**config.mk**
```make
export PLATFORM = ihp-sg13g2
export DESIGN_NAME = jedro_1_tohost_dev
export DESIGN_NICKNAME = d
export VERILOG_FILES = /design/src/rtl/jedro_1_tohost_pkg.sv /design/src/rtl/jedro_1_sync_fifo.sv /design/src/rtl/jedro_1_tohost_dev.sv
export SDC_FILE = /design/constraint.sdc
export NUM_CORES = 1
export LEC_CHECK = 0
export BUFFER_PORTS_ARGS = -buffer_cell sg13g2_buf_2
export CAP_MARGIN = 20
export CORE_MARGIN = 20
export CORE_UTILIZATION = 60
export DETAILED_ROUTE_END_ITERATION = 7
export GPL_TIMING_DRIVEN = 0
export HOLD_SLACK_MARGIN = 0.02
export MAX_ROUTING_LAYER = Metal4
export PLACE_DENSITY = 0.88
export SETUP_SLACK_MARGIN = 0.1
export SLEW_MARGIN = 10
export SYNTH_ARGS = -nofsm -noshare
export SYNTH_HDL_FRONTEND = slang
export SYNTH_SLANG_ARGS = --single-unit
```
**constraint.sdc**
```tcl
create_clock -name clk_i -period 2.8 [get_ports clk_i]
set_input_delay 0.56 -clock clk_i [delete_from_list [all_inputs] [get_ports clk_i]]
set_output_delay 0.56 -clock clk_i [all_outputs]
set_load 0.1 [all_outputs]
```
**src/rtl/jedro_1_tohost_pkg.sv**
```systemverilog
// ============================================================================
// Module      : jedro_1_tohost_pkg
// Description : Shared constants and helpers for the tohost device slice.
// Revision    : 1.0 - initial release
// ============================================================================
`default_nettype none

package jedro_1_tohost_pkg;

  localparam logic [31:0] c_base_addr_default = 32'hFFFF_FFF0;

  // Word offsets within the 16-byte window (addr[3:2])
  localparam logic [1:0] c_off_halt      = 2'd0;
  localparam logic [1:0] c_off_sig_start = 2'd1;
  localparam logic [1:0] c_off_sig_end   = 2'd2;
  localparam logic [1:0] c_off_console   = 2'd3;

  localparam logic [1:0] c_st_idle  = 2'd0;
  localparam logic [1:0] c_st_resp  = 2'd1;
  localparam logic [1:0] c_st_stall = 2'd2;

  function automatic logic [31:0] apply_be(input logic [31:0] old_val,
                                           input logic [31:0] new_val,
                                           input logic [3:0]  be);
    logic [31:0] res;
    res = old_val;
    for (int b = 0; b < 4; b++) begin
      if (be[b]) res[8*b +: 8] = new_val[8*b +: 8];
    end
    return res;
  endfunction

endpackage

`default_nettype wire

```
**src/rtl/jedro_1_sync_fifo.sv**
```systemverilog
// ============================================================================
// Module      : jedro_1_sync_fifo
// Description : Single-clock FIFO with occupancy count; push/pop may coincide.
// Revision    : 1.0 - initial release
// ============================================================================
`default_nettype none

module jedro_1_sync_fifo #(
  parameter int DEPTH = 8,
  parameter int WIDTH = 8
) (
  input  logic                       clk_i,
  input  logic                       rstn_i,
  input  logic                       push_i,
  input  logic [WIDTH-1:0]           wdata_i,
  input  logic                       pop_i,
  output logic [WIDTH-1:0]           rdata_o,
  output logic                       full_o,
  output logic                       empty_o,
  output logic [$clog2(DEPTH):0]     count_o
);

  localparam int AW = $clog2(DEPTH);

  logic [WIDTH-1:0] r_mem [DEPTH];
  logic [AW-1:0]    r_wr_ptr;
  logic [AW-1:0]    r_rd_ptr;
  logic [AW:0]      r_count;
  logic             w_do_push;
  logic             w_do_pop;

  assign full_o    = (r_count == (AW+1)'(DEPTH));
  assign empty_o   = (r_count == '0);
  assign count_o   = r_count;
  assign rdata_o   = r_mem[r_rd_ptr];
  assign w_do_push = push_i && !full_o;
  assign w_do_pop  = pop_i && !empty_o;

  always_ff @(posedge clk_i) begin
    if (w_do_push) r_mem[r_wr_ptr] <= wdata_i;
  end

  // Pointers wrap naturally because DEPTH is a power of two
  always_ff @(posedge clk_i) begin
    if (!rstn_i) begin
      r_wr_ptr <= '0;
      r_rd_ptr <= '0;
      r_count  <= '0;
    end else begin
      if (w_do_push) r_wr_ptr <= r_wr_ptr + 1'b1;
      if (w_do_pop)  r_rd_ptr <= r_rd_ptr + 1'b1;
      case ({w_do_push, w_do_pop})
        2'b10:   r_count <= r_count + 1'b1;
        2'b01:   r_count <= r_count - 1'b1;
        default: r_count <= r_count;
      endcase
    end
  end

endmodule

`default_nettype wire

```
**src/rtl/jedro_1_tohost_dev.sv**
```systemverilog
// ============================================================================
// Module      : jedro_1_tohost_dev
// Description : Memory-mapped halt/signature/console device with stalling writes.
// Revision    : 1.0 - initial release
// ============================================================================
`default_nettype none

module jedro_1_tohost_dev
  import jedro_1_tohost_pkg::*;
#(
  parameter logic [31:0] BASE_ADDR  = c_base_addr_default,
  parameter int          FIFO_DEPTH = 8
) (
  input  logic        clk_i,
  input  logic        rstn_i,
  input  logic        stb_i,
  input  logic [3:0]  we_i,
  input  logic [31:0] addr_i,
  input  logic [31:0] wdata_i,
  output logic [31:0] rdata_o,
  output logic        ack_o,
  output logic        err_o,
  output logic        halt_o,
  output logic [31:0] sig_start_o,
  output logic [31:0] sig_end_o,
  output logic        cons_valid_o,
  output logic [7:0]  cons_data_o,
  input  logic        cons_ready_i
);

  localparam int CW = $clog2(FIFO_DEPTH) + 1;

  logic [1:0]    r_state;
  logic          r_halt;
  logic [31:0]   r_sig_start;
  logic [31:0]   r_sig_end;
  logic [31:0]   r_rdata;
  logic          r_ack;
  logic          r_err;
  logic [7:0]    r_pend;

  logic          w_addr_ok;
  logic          w_is_wr;
  logic [1:0]    w_off;
  logic          w_bad;
  logic          w_push;
  logic [7:0]    w_push_data;
  logic          w_pop;
  logic          w_full;
  logic          w_empty;
  logic [CW-1:0] w_count;
  logic [31:0]   w_rd_val;

  assign w_addr_ok = (addr_i[31:4] == BASE_ADDR[31:4]) && (addr_i[1:0] == 2'b00);
  assign w_is_wr   = |we_i;
  assign w_off     = addr_i[3:2];
  assign w_bad     = !w_addr_ok || (w_is_wr && (w_off == c_off_console) && !we_i[0]);

  // Fullness is the registered count: a pop in the same cycle never lets a push in
  assign w_push = ((r_state == c_st_idle) && stb_i && !w_bad && w_is_wr &&
                   (w_off == c_off_console) && !w_full) ||
                  ((r_state == c_st_stall) && !w_full);
  assign w_push_data = (r_state == c_st_stall) ? r_pend : wdata_i[7:0];
  assign w_pop       = cons_valid_o && cons_ready_i;

  always_comb begin
    w_rd_val = '0;
    case (w_off)
      c_off_halt:      w_rd_val = {31'b0, r_halt};
      c_off_sig_start: w_rd_val = r_sig_start;
      c_off_sig_end:   w_rd_val = r_sig_end;
      default:         w_rd_val = 32'(w_count);
    endcase
  end

  always_ff @(posedge clk_i) begin
    if (!rstn_i) begin
      r_state     <= c_st_idle;
      r_halt      <= 1'b0;
      r_sig_start <= '0;
      r_sig_end   <= '0;
      r_rdata     <= '0;
      r_ack       <= 1'b0;
      r_err       <= 1'b0;
      r_pend      <= '0;
    end else begin
      r_ack   <= 1'b0;
      r_err   <= 1'b0;
      r_rdata <= '0;
      case (r_state)
        c_st_idle: begin
          if (stb_i) begin
            if (w_bad) begin
              r_err   <= 1'b1;
              r_state <= c_st_resp;
            end else if (w_is_wr) begin
              case (w_off)
                c_off_halt:      if (we_i[0] && wdata_i[0]) r_halt <= 1'b1;
                c_off_sig_start: r_sig_start <= apply_be(r_sig_start, wdata_i, we_i);
                c_off_sig_end:   r_sig_end   <= apply_be(r_sig_end, wdata_i, we_i);
                default:         r_pend      <= wdata_i[7:0];
              endcase
              if ((w_off == c_off_console) && w_full) begin
                r_state <= c_st_stall;
              end else begin
                r_ack   <= 1'b1;
                r_state <= c_st_resp;
              end
            end else begin
              r_ack   <= 1'b1;
              r_rdata <= w_rd_val;
              r_state <= c_st_resp;
            end
          end
        end
        c_st_resp: r_state <= c_st_idle;
        c_st_stall: begin
          if (!w_full) begin
            r_ack   <= 1'b1;
            r_state <= c_st_resp;
          end
        end
        default: r_state <= c_st_idle;
      endcase
    end
  end

  jedro_1_sync_fifo #(
    .DEPTH (FIFO_DEPTH),
    .WIDTH (8)
  ) u_fifo (
    .clk_i   (clk_i),
    .rstn_i  (rstn_i),
    .push_i  (w_push),
    .wdata_i (w_push_data),
    .pop_i   (w_pop),
    .rdata_o (cons_data_o),
    .full_o  (w_full),
    .empty_o (w_empty),
    .count_o (w_count)
  );

  assign cons_valid_o = !w_empty;
  assign rdata_o      = r_rdata;
  assign ack_o        = r_ack;
  assign err_o        = r_err;
  assign halt_o       = r_halt;
  assign sig_start_o  = r_sig_start;
  assign sig_end_o    = r_sig_end;

endmodule

`default_nettype wire

```
==> summary.txt, run 1 <==
Worst setup path
  • Critical Path End: cons_data_o[4]
  • Worst-path cell chain: buf_1 -> buf_1 -> buf_2 -> mux4_1 -> mux2_1 -> buf_2
  • CP peak stage delay: 0.29 ns
  • Worst Setup Start Kind: flop
  • Reg2Reg Depth: 9
  • Slowest CP cell: buf_1
  • R2r startpoint: r_state[1]$_SDFFE_PN0P_
  • R2r endpoint: u_fifo.r_mem[6][4]$_DFFE_PP_
  • Reg2Reg Setup Slack: 1.00 ns
  • Required @ worst endpoint: 2.24 ns
  • Setup crit end kind: primary output
  • Worst-path fanout max: 8
  • CP Class: flop to primary output
  • CP arrival: ~2 ns

Floorplanning
  • Area of the core: about 25,000 um^2
  • Tap cell count: 0
  • I/O pin count: between 150 and 200
  • Die W: ~200 um
  • Die extent in y: 201 um
  • Starting Density: 0.625
  • # rows: just over 40
  • Die area: 40,300 um^2

Logic synthesis
  • Post-synthesis mux area share: 0.200
  • Synth top area share: 0.587
  • FF+latch count, synth: 186
  • Seq/Total Area, Yosys: 0.587
  • Cell Area, Synth: 15,500 um^2
  • Synth Flop Type: dfrbpq_1
  • Compound-Gate Fraction of Synth Area: 0.0448
  • Main combinational cell family by area after synthesis: multiplexers
  • Simple logic cell fraction of the synthesized area: 0.124
  • Yosys warning total: 1
  • Syn avg cell area: roughly 22 um^2
  • Synth top area cells: dfrbpq_1 59%, mux2_1 16%, mux4_1 4.2%
  • Gate Count Post-Synth: 702
  • Post-synthesis cell type count: 31
  • Synth area leader: dfrbpq_1
  • Xor/xnor share of the synthesized area: 0.00468

Global routing
  • Vias in the first global route: 6,662
  • Gr ovfl total: 0
  • GRT Util Overall: 0.153
  • Antenna violations before repair: 0
  • Largest net degree at the start of global routing: 17
  • First-pass GRT wire length: around 50,000 um

Detailed routing
  • Antenna-violating nets left: 0
  • Vias: 6,289
  • DR pass1 iterations: 4
  • DRC viols: 0
  • Routed wire length: ~33,000 um
  • Detailed Route Iter0 Violations: 338
  • WL per Instance: 29.2 um
  • Via density: around 5.5

Clock network
  • CTS H-tree lvls: 5
  • Worst-Skew Late Latency: between 0.3 and 0.4 ns
  • Post-CTS Setup Bufs: 0
  • TritonCTS clock tree: built
  • Clock transition at the registers of the reported paths: approximately 0.030 ns
  • CTS Buf Count: 49
  • Post-cts sizing count: 1
  • CTS sink cnt: 186
  • Cell chosen for the clock root: buf_8
  • Clock Tree Buf Depth: 3
  • Hold_buf cts: 0

Run status
  • Status: finished, violations left
  • Violated checks: max-fanout violations

Final layout
  • Final net count: roughly 1,200
  • Area Growth Syn to Fin: 30.1%
  • Final Instance Area: 20,200 um^2
  • Antenna cells: 0
  • Layout Cells excl Fill: between 1,000 and 1,500
  • Commonest non-fill, non-tap cells in the layout: 187 x buf_2, 186 x dfrbpq_1, 186 x tiehi
  • Commonest non-fill, non-tap cell in the layout: buf_2
  • Share of cells above drive strength 1: 0.220

STA
  • Worst-Margin Slew: ~0.34 ns
  • Final hold violation count: 0
  • Final min period: about 2.5 ns
  • Fin Clk Skew: 0.00715 ns
  • Max-slew violation count: 0
  • Final Setup Violations: 0
  • Setup TNS: 0 ns
  • Achievable Freq: 393 MHz
  • Max-slew headroom: 0.865
  • Final period util: 0.910
  • Final worst slack: about 0.25 ns
  • Unrepaired setup endpoints after global routing: no
  • Max-fanout violation count: 1

Worst hold path
  • Tightest Hold Check Type: flop to flop
  • Hold Path Cell Cnt: 2

Power and ir drop
  • Net Sw Power: ~0.0011 W
  • Peak VDD IR: ~3.2 mV
  • Clock network fraction of total power: 0.383
  • Int Pwr: approximately 0.0055 W
  • Net Sw Frac: 0.167
  • Power share of the sequential group: 0.555
  • PD cells: 327 nW/um^2
  • Power, Total: between 0.006 and 0.007 W
  • Logic gate share of total power: 0.062
  • Pleak: about 440 nW

Placement
  • Placed instance count: around 1,100
  • GPL Wtd Cong: roughly 0.79
  • DP Wirelength: around 26,000 um
  • Dpl ws: ~0.44 ns
  • IO Port Bufs: between 150 and 200
  • DP Area: about 19,000 um^2

Run
  • Max Cap Viol: 0
-- flip-flops by register name, indices dropped and copies added, names as in the netlist, 3 cells and up, named ones only --
register	count
sig_end_o	32
u_fifo.r_wr_ptr	3
rdata_o	32
sig_start_o	32
r_pend	8
u_fifo.count_o	4
u_fifo.r_rd_ptr	3
u_fifo.r_mem	64
-- layer usage --
metal | vias to the layer above | wire (um) | global-route usage
Metal1 | 3304 | - | -
Metal2 | 2842 | 18200 | 0.284
Metal3 | 143 | 14400 | 0.172
Metal4 | 0 | 878 | 0
Metal5 | - | 0 | -
-- stage by stage --
stage | hold WS [ns] | util
after global placement | 0.292 | 0.743
after detailed placement | 0.294 | 0.750
after CTS | 0.302 | 0.812
final | 0.304 | 0.812
after global routing | 0.325 | 0.812
after floorplan | 0.283 | -
-- critical path: cells and delay by family, from the launching register on --
kind                   cells  cell delay (ns)
DFF                        1             0.17
muxes                      2             0.43
buffers and inverters      4             1.02
-- worst min-delay path by stage --
stage                                            start                           end  slack, ns
final                           r_pend[1]$_SDFFE_PN0P_        r_pend[1]$_SDFFE_PN0P_       0.30
after global routing      u_fifo.r_mem[0][5]$_DFFE_PP_  u_fifo.r_mem[0][5]$_DFFE_PP_       0.32
after CTS                       r_pend[1]$_SDFFE_PN0P_        r_pend[1]$_SDFFE_PN0P_       0.30
after detailed placement        r_pend[1]$_SDFFE_PN0P_        r_pend[1]$_SDFFE_PN0P_       0.29
after global placement          r_pend[1]$_SDFFE_PN0P_        r_pend[1]$_SDFFE_PN0P_       0.29
after floorplan                 r_pend[6]$_SDFFE_PN0P_        r_pend[6]$_SDFFE_PN0P_       0.28
-- logic make-up after synthesis --
family | count (synthesis)
and+or+nand+nor | 215
DFF | 186
muxes | 152
buffers and inverters | 73
AOI/OAI and AO/OA | 70
xor gates and xnor gates | 5
other | 1
-- synth_stat cells, types with 2 or more instances --
library cell / count
nand4_1: 17
or4_1: 4
xor2_1: 2
nor3_2: 5
nor2_1: 46
nor2b_1: 5
buf_4: 9
nor3_1: 3
o21ai_1: 5
mux4_1: 17
nand2_1: 39
nand3b_1: 3
nand2b_1: 27
mux2_1: 135
xnor2_1: 3
buf_2: 10
and2_1: 54
buf_1: 44
inv_1: 9
dfrbpq_1: 186
a21oi_1: 32
nand3_1: 6
or2_1: 2
a22oi_1: 32
-- power by group through the flow --
stage	Clock, W	Sequential [W]	Combinational (W)
finish	0.00253	0.00366	0.000409
global route	0.00267	0.00366	0.000437
global placement	0	0.00369	0.000382
CTS	0.00254	0.00366	0.000402
detailed placement	0	0.00369	0.000397
floorplan	0	0.00369	0.000278
-- layout make-up --
| cell class | instances | area [um^2] |
|---|---|---|
| Sequential cell | 186 | 9110 |
| Multi-Input combinational cell | 442 | 5790 |
| Fill cell | 899 | 4660 |
| Timing Repair Buffer | 202 | 1790 |
| Clock buffer | 49 | 1500 |
| Tie cell | 186 | 1350 |
| Buffer | 64 | 564 |
| Inverter | 9 | 49.0 |
| Clock inverter | 6 | 32.7 |
Note: power is estimated with default switching activity, not from simulation.
==> inputs of run 2 (changes only) <==
--- a/config.mk
+++ b/config.mk
@@ -8,12 +8,12 @@
 export BUFFER_PORTS_ARGS = -buffer_cell sg13g2_buf_2
 export CAP_MARGIN = 20
 export CORE_MARGIN = 20
-export CORE_UTILIZATION = 60
+export CORE_UTILIZATION = 55
 export DETAILED_ROUTE_END_ITERATION = 7
 export GPL_TIMING_DRIVEN = 0
 export HOLD_SLACK_MARGIN = 0.02
 export MAX_ROUTING_LAYER = Metal4
-export PLACE_DENSITY = 0.88
+export PLACE_DENSITY = 0.82
 export SETUP_SLACK_MARGIN = 0.1
 export SLEW_MARGIN = 10
 export SYNTH_ARGS = -nofsm -noshare
==> constraint.sdc (replaced) <==
create_clock -name clk_i -period 2.5 [get_ports clk_i]
set_input_delay 0.5 -clock clk_i [delete_from_list [all_inputs] [get_ports clk_i]]
set_output_delay 0.5 -clock clk_i [all_outputs]
set_load 0.1 [all_outputs]
==> run 2 against run 1 <==
Effect of this change:
- the flow still finishes with violations (max-fanout violations)
- final cell count is the same
- flip-flop and latch count is the same
- sequential share of layout area is essentially flat
- core utilization shrank 7.1 points
- non-clock buffer count is the same
- total power grew 12%
==> summary.txt, run 2 (synthesis results as in run 1) <==
Run status
  • Status: finished, violations left
  • Violated checks: max-fanout violations

Global routing
  • Largest net degree at the start of global routing: 17 (unchanged)
  • GRT Util Overall: 0.136 (-0.0170)
  • Antenna violations before repair: 0 (unchanged)
  • Grt peak-use layer: Metal2
  • Gr ovfl total: 0 (unchanged)
  • First-pass GRT wire length: 47,400 um (-4.8%)
  • Vias in the first global route: 6,627 (-0.53%)
  • GR Util Metal4: 0.000207 (+0.000207)
  • Metal2 Use GR: 0.244 (-0.0399)
  • Metal3 Use GR: 0.159 (-0.0127)

Power and ir drop
  • PD cells: 365 nW/um^2 (+12%)
  • Power share of the sequential group: 0.556 (about the same)
  • Peak VDD IR: 11.2 mV (+250%)
  • Clock network fraction of total power: 0.383 (about the same)
  • Logic gate share of total power: 0.062 (about the same)
  • Int Pwr: 0.00616 W (+12%)
  • Net Sw Frac: 0.165 (-0.00169)
  • Pleak: 576 nW (+30%)
  • Net Sw Power: 0.00122 W (+11%)

Worst setup path
  • Slowest CP cell: mux4_1
  • CP peak stage delay: 0.30 ns (about the same)
  • Cell mode on critical path: buf_2
  • CP arrival: 1.82 ns (-0.17 ns)
  • Worst Setup Start Kind: flop
  • Worst-path cell chain: buf_2 -> buf_1 -> buf_2 -> mux4_1 -> mux2_1 -> buf_2
  • Required @ worst endpoint: 2.00 ns (-0.24 ns)
  • Worst-path fanout max: 8 (unchanged)
  • Setup crit end kind: primary output
  • CP Class: flop to primary output

STA
  • Final Setup Violations: 0 (unchanged)
  • Worst-Margin Slew: 0.298 ns (-0.0405 ns)
  • Final hold violation count: 0 (unchanged)
  • Final period util: 0.928
  • Unrepaired setup endpoints after global routing: no
  • Achievable Freq: roughly 430 MHz
  • Max-slew headroom: 0.881 (+0.0161)
  • Final min period: about 2.3 ns
  • Max-slew violation count: 0 (unchanged)
  • Final Hold Slack: 0.303 ns (-0.000997 ns)
  • Setup TNS: 0 ns (unchanged)
  • Fin Clk Skew: 0.00493 ns (-0.00222 ns)
  • Max-fanout violation count: 1 (unchanged)

Run
  • Max Cap Viol: 0 (unchanged)

Final layout
  • Largest Register: u_fifo.r_mem
  • Fillcell total: 1,173 (+30%)
  • Final net count: 1,212 (unchanged)
  • Commonest non-fill, non-tap cell in the layout: buf_2
  • Antenna cells: 0 (unchanged)
  • Area Growth Syn to Fin: 30.1% (about the same)
  • Commonest non-fill, non-tap cells in the layout: 188 x buf_2, 186 x dfrbpq_1, 186 x tiehi
  • Layout Cells excl Fill: 1,144 (unchanged)
  • Largest register FFs: 64 (unchanged)
  • Share of cells above drive strength 1: 0.221 (+0.000874)
  • Core Util, Final: 0.741 (-0.0710)

Detailed routing
  • Routed wire length: 32,000 um (-4.3%)
  • WL per Instance: 28.0 um (-4.3%)
  • Detailed Route Iter0 Violations: 190 (-44%)
  • Via density: 5.29 (-3.8%)
  • Vias: 6,049 (-3.8%)
  • Antenna-violating nets left: 0 (unchanged)
  • DR pass1 iterations: 4 (unchanged)
  • DRC viols: 0 (unchanged)

Floorplanning
  • Tap cell count: 0 (unchanged)
  • Area of the core: 27,200 um^2 (+9.6%)
  • # rows: 43 (+4.9%)
  • Die area: 43,300 um^2 (+7.2%)
  • Die W: 208 um (+3.6%)
  • I/O pin count: 180 (unchanged)
  • Starting Density: 0.570 (-0.0546)
  • Die extent in y: 208 um (+3.6%)

Placement
  • IO Port Bufs: 176 (unchanged)
  • DP Wirelength: 24,800 um (-3.5%)
  • GPL Wtd Cong: 0.788 (+0.20%)
  • Placed instance count: 1,089 (unchanged)

Clock network
  • Hold_buf cts: 0 (unchanged)
  • CTS sink cnt: 186 (unchanged)
  • CTS H-tree lvls: 5 (unchanged)
  • Clock transition at the registers of the reported paths: 0.03 ns (about the same)
  • CTS Buf Count: 49 (unchanged)
  • Post-cts sizing count: 2 (+1)
  • Worst-Skew Late Latency: 0.37 ns (about the same)
  • Post-CTS Setup Bufs: 0 (unchanged)
  • Cell chosen for the clock root: buf_8
  • Clock Tree Buf Depth: 3 (unchanged)
  • TritonCTS clock tree: built

Worst hold path
  • Tightest Hold Check Type: flop to flop
## run 2: final cells by class
class | count | area, um^2 | area share
Multi-Input combinational cell | 442 | 5790 | 0.287
Sequential cell | 186 | 9110 | 0.451
Timing Repair Buffer | 202 | 1790 | 0.0885
Clock inverter | 6 | 32.7 | 0.00162
Tie cell | 186 | 1350 | 0.0669
Buffer | 64 | 566 | 0.0280
Clock buffer | 49 | 1500 | 0.0745
Inverter | 9 | 49.0 | 0.00243
## run 2: power groups by stage
stage / logic, W / clock network (W) / registers [W]
2_1_floorplan: 0.000311 / 0 / 0.00413
3_3_place_gp: 0.000426 / 0 / 0.00413
3_5_place_dp: 0.000446 / 0 / 0.00413
4_1_cts: 0.000449 / 0.00284 / 0.00410
5_1_grt: 0.000489 / 0.00298 / 0.00410
6_report: 0.000454 / 0.00282 / 0.00410
## run 2: final timing paths
check        cells past startpoint  slack, ns                      endpoint                    start
min                              2       0.30        r_pend[1]$_SDFFE_PN0P_   r_pend[1]$_SDFFE_PN0P_
max                              6       0.18                cons_data_o[1]                     flop
max reg2reg                      9       0.71  u_fifo.r_mem[2][1]$_DFFE_PP_  r_state[1]$_SDFFE_PN0P_
min reg2reg                      2       0.30        r_pend[1]$_SDFFE_PN0P_   r_pend[1]$_SDFFE_PN0P_
## run 2: routing by layer
layer   up-vias  routed length (um)
Metal4        0                 506
Metal2     2660               17400
Metal1     3310                   -
Metal5        -                   0
Metal3       79               14100
## run 2: worst max-delay path: cells and delay by family (launching register included)
family	cells	cell delay, ns
buf+inv	4	0.85
mux	2	0.43
flops	1	0.17
## run 2: metrics by stage
step                      instance area [um^2]  setup slack [ns]  total power (W)
after floorplan                          16900             0.555          0.00444
final                                    20200             0.181          0.00738
after CTS                                20200             0.142          0.00739
after detailed placement                 18600             0.230          0.00458
after global placement                   18500             0.357          0.00456
after global routing                     20200             0.101          0.00757
==> inputs of run 3 (changes only) <==
==> constraint.sdc (replaced) <==
create_clock -name clk_i -period 2.5 [get_ports clk_i]
set_input_delay 0.125 -clock clk_i [delete_from_list [all_inputs] [get_ports clk_i]]
set_output_delay 0.125 -clock clk_i [all_outputs]
set_load 0.1 [all_outputs]
==> run 3 against run 2 <==
Effect of this change:
- via count rose by 3.2%
- flip-flop and latch count did not move
- worst hold slack got worse by 0.25 ns
- sequential power barely moved
- final cell count rose by 3.1%
- the run still ends with max-fanout violations unresolved
- clock-buffer cell count did not move
==> summary.txt, run 3 (synthesis results as in run 1) <==
Run status
  • Status: finished, violations left
  • Violated checks: max-fanout violations

Clock network
  • Post-CTS Setup Bufs: 0 (unchanged)
  • Hold_buf cts: 35 (+35)
  • CTS sink cnt: 186 (unchanged)
  • Worst-Skew Late Latency: 0.37 ns (about the same)
  • Post-cts sizing count: 0 (-2)
  • Clock Tree Buf Depth: 3 (unchanged)
  • CTS H-tree lvls: 5 (unchanged)
  • Cell chosen for the clock root: buf_8
  • TritonCTS clock tree: built
  • Clock transition at the registers of the reported paths: 0.03 ns (about the same)
  • CTS Buf Count: 49 (unchanged)

Detailed routing
  • DR pass1 iterations: 4 (unchanged)
  • Antenna-violating nets left: 0 (unchanged)
  • WL per Instance: 27.6 um (-1.4%)
  • Routed wire length: 32,500 um (+1.6%)
  • DR WL Metal3: 14,200 um (+0.75%)
  • Routed length on Metal2: 17,500 um (+0.47%)
  • DR top layer: Metal4
  • Metal4 WL: 834 um (+65%)
  • Via density: 5.30 (+0.16%)
  • Vias: 6,244 (+3.2%)
  • Detailed Route Iter0 Violations: 229 (+21%)
  • DRC viols: 0 (unchanged)

STA
  • Final Hold Slack: 0.0493 ns (-0.254 ns)
  • Unrepaired setup endpoints after global routing: no
  • Fin Clk Skew: 0.00637 ns (+0.00144 ns)
  • Final period util: 0.911 (-0.0172)
  • Final Setup Violations: 0 (unchanged)
  • Setup TNS: 0 ns (unchanged)
  • Max-slew headroom: 0.821 (-0.0603)
  • Max-fanout violation count: 1 (unchanged)
  • Worst-Margin Slew: 0.449 ns (+0.151 ns)
  • Max-slew violation count: 0 (unchanged)
  • Achievable Freq: 439 MHz (+1.9%)
  • Final min period: 2.28 ns (-0.0429 ns)
  • Final hold violation count: 0 (unchanged)

Global routing
  • Largest net degree at the start of global routing: 17 (unchanged)
  • Vias in the first global route: 6,805 (+2.7%)
  • First-pass GRT wire length: 48,500 um (+2.2%)
  • Antenna violations before repair: 0 (unchanged)
  • GRT Util Overall: 0.139 (+0.00215)
  • Gr ovfl total: 0 (unchanged)

Floorplanning
  • Die W: 208 um (unchanged)
  • Die area: 43,300 um^2 (unchanged)
  • I/O pin count: 180 (unchanged)
  • Tap cell count: 0 (unchanged)
  • Starting Density: 0.570 (unchanged)
  • Die extent in y: 208 um (unchanged)
  • # rows: 43 (unchanged)
  • Area of the core: 27,200 um^2 (unchanged)

Placement
  • IO Port Bufs: 176 (unchanged)
  • DP Wirelength: 24,800 um (unchanged)
  • GPL Wtd Cong: 0.788 (unchanged)

Worst setup path
  • Setup crit end kind: primary output
  • CP arrival: 2.15 ns (+0.33 ns)
  • Worst Setup Start Kind: flop
  • Required @ worst endpoint: 2.38 ns (+0.38 ns)
  • CP Class: flop to primary output
  • Worst-path fanout max: 8 (unchanged)

Power and ir drop
  • Peak VDD IR: 11.2 mV (+0.27%)
  • Pleak: 559 nW (-3.0%)
  • Power, Total: 0.00741 W (+0.48%)
  • PD cells: 357 nW/um^2 (-2.3%)

Final layout
  • Commonest non-fill, non-tap cells in the layout: 186 x buf_2, 186 x dfrbpq_1, 186 x tiehi
  • Antenna cells: 0 (unchanged)
  • Core Util, Final: 0.762 (+0.0209)
  • Area Growth Syn to Fin: 33.7%
  • Fillcell total: 1,105 (-5.8%)
  • Largest Register: u_fifo.r_mem
  • Share of cells above drive strength 1: 0.213 (-0.00826)
  • Largest register FFs: 64 (unchanged)
  • Final net count: 1,247 (+2.9%)

Run
  • Max Cap Viol: 0 (unchanged)

Worst hold path
  • Tightest Hold Check Type: input pin to flop
==> run 3: cell count changes in the layout (fill, tap and decap cells not counted), sizes merged <==
cell | before | now
dlygate4sd3 | 0 | 35
==> run 3: metrics by stage <==
stage | area (um^2) | std cells | worst slack [ns]
after global routing | 20800 | 1179 | 0.139
after CTS | 20800 | 1179 | 0.189
final | 20800 | 1179 | 0.224
after detailed placement | 18600 | 1089 | 0.605
after floorplan | 16900 | 887 | 0.930
after global placement | 18500 | 1063 | 0.732
==> run 3: path summary, 6_finish.rpt <==
| path | start | to | slack [ns] | depth (start not counted) |
|---|---|---|---|---|
| worst min register to register | r_pend[1]$_SDFFE_PN0P_ | r_pend[1]$_SDFFE_PN0P_ | 0.30 | 2 |
| worst max register to register | r_state[1]$_SDFFE_PN0P_ | sig_end_o[0]$_SDFFE_PN0P_ | 0.72 | 9 |
| worst max-delay path | flop | cons_data_o[1] | 0.22 | 6 |
| worst min-delay path | addr_i[2] | rdata_o[3]$_SDFF_PP0_ | 0.05 | 3 |
==> run 3: cell type report <==
cell class | instances | area (um^2) | share of cell area
flip-flops and latches | 186 | 9110 | 0.439
multi-input cells | 442 | 5790 | 0.279
repair buffers | 237 | 2360 | 0.114
clock buffers | 49 | 1500 | 0.0725
tie cells | 186 | 1350 | 0.0650
plain buffers | 64 | 564 | 0.0272
inverters | 9 | 49.0 | 0.00236
clock inverters | 6 | 32.7 | 0.00157
==> run 3: layer usage <==
layer | GRT usage | vias to the layer above
Metal5 | - | -
Metal4 | 0.000932 | 0
Metal3 | 0.160 | 105
Metal2 | 0.249 | 2758
Metal1 | - | 3381
==> run 3: power breakdown <==
part	internal (W)	total, W	switching (W)
Sequential	0.00408	0.00410	0.0000142
Combinational	0.000199	0.000488	0.000289
Clock	0.00191	0.00283	0.000920
==> run 3: critical path, stage by stage, from the launching register on <==
cell      delay [ns]
dfrbpq_1        0.17
buf_1           0.30
buf_1           0.24
buf_1           0.40
mux4_1          0.34
mux2_1          0.13
buf_2           0.20
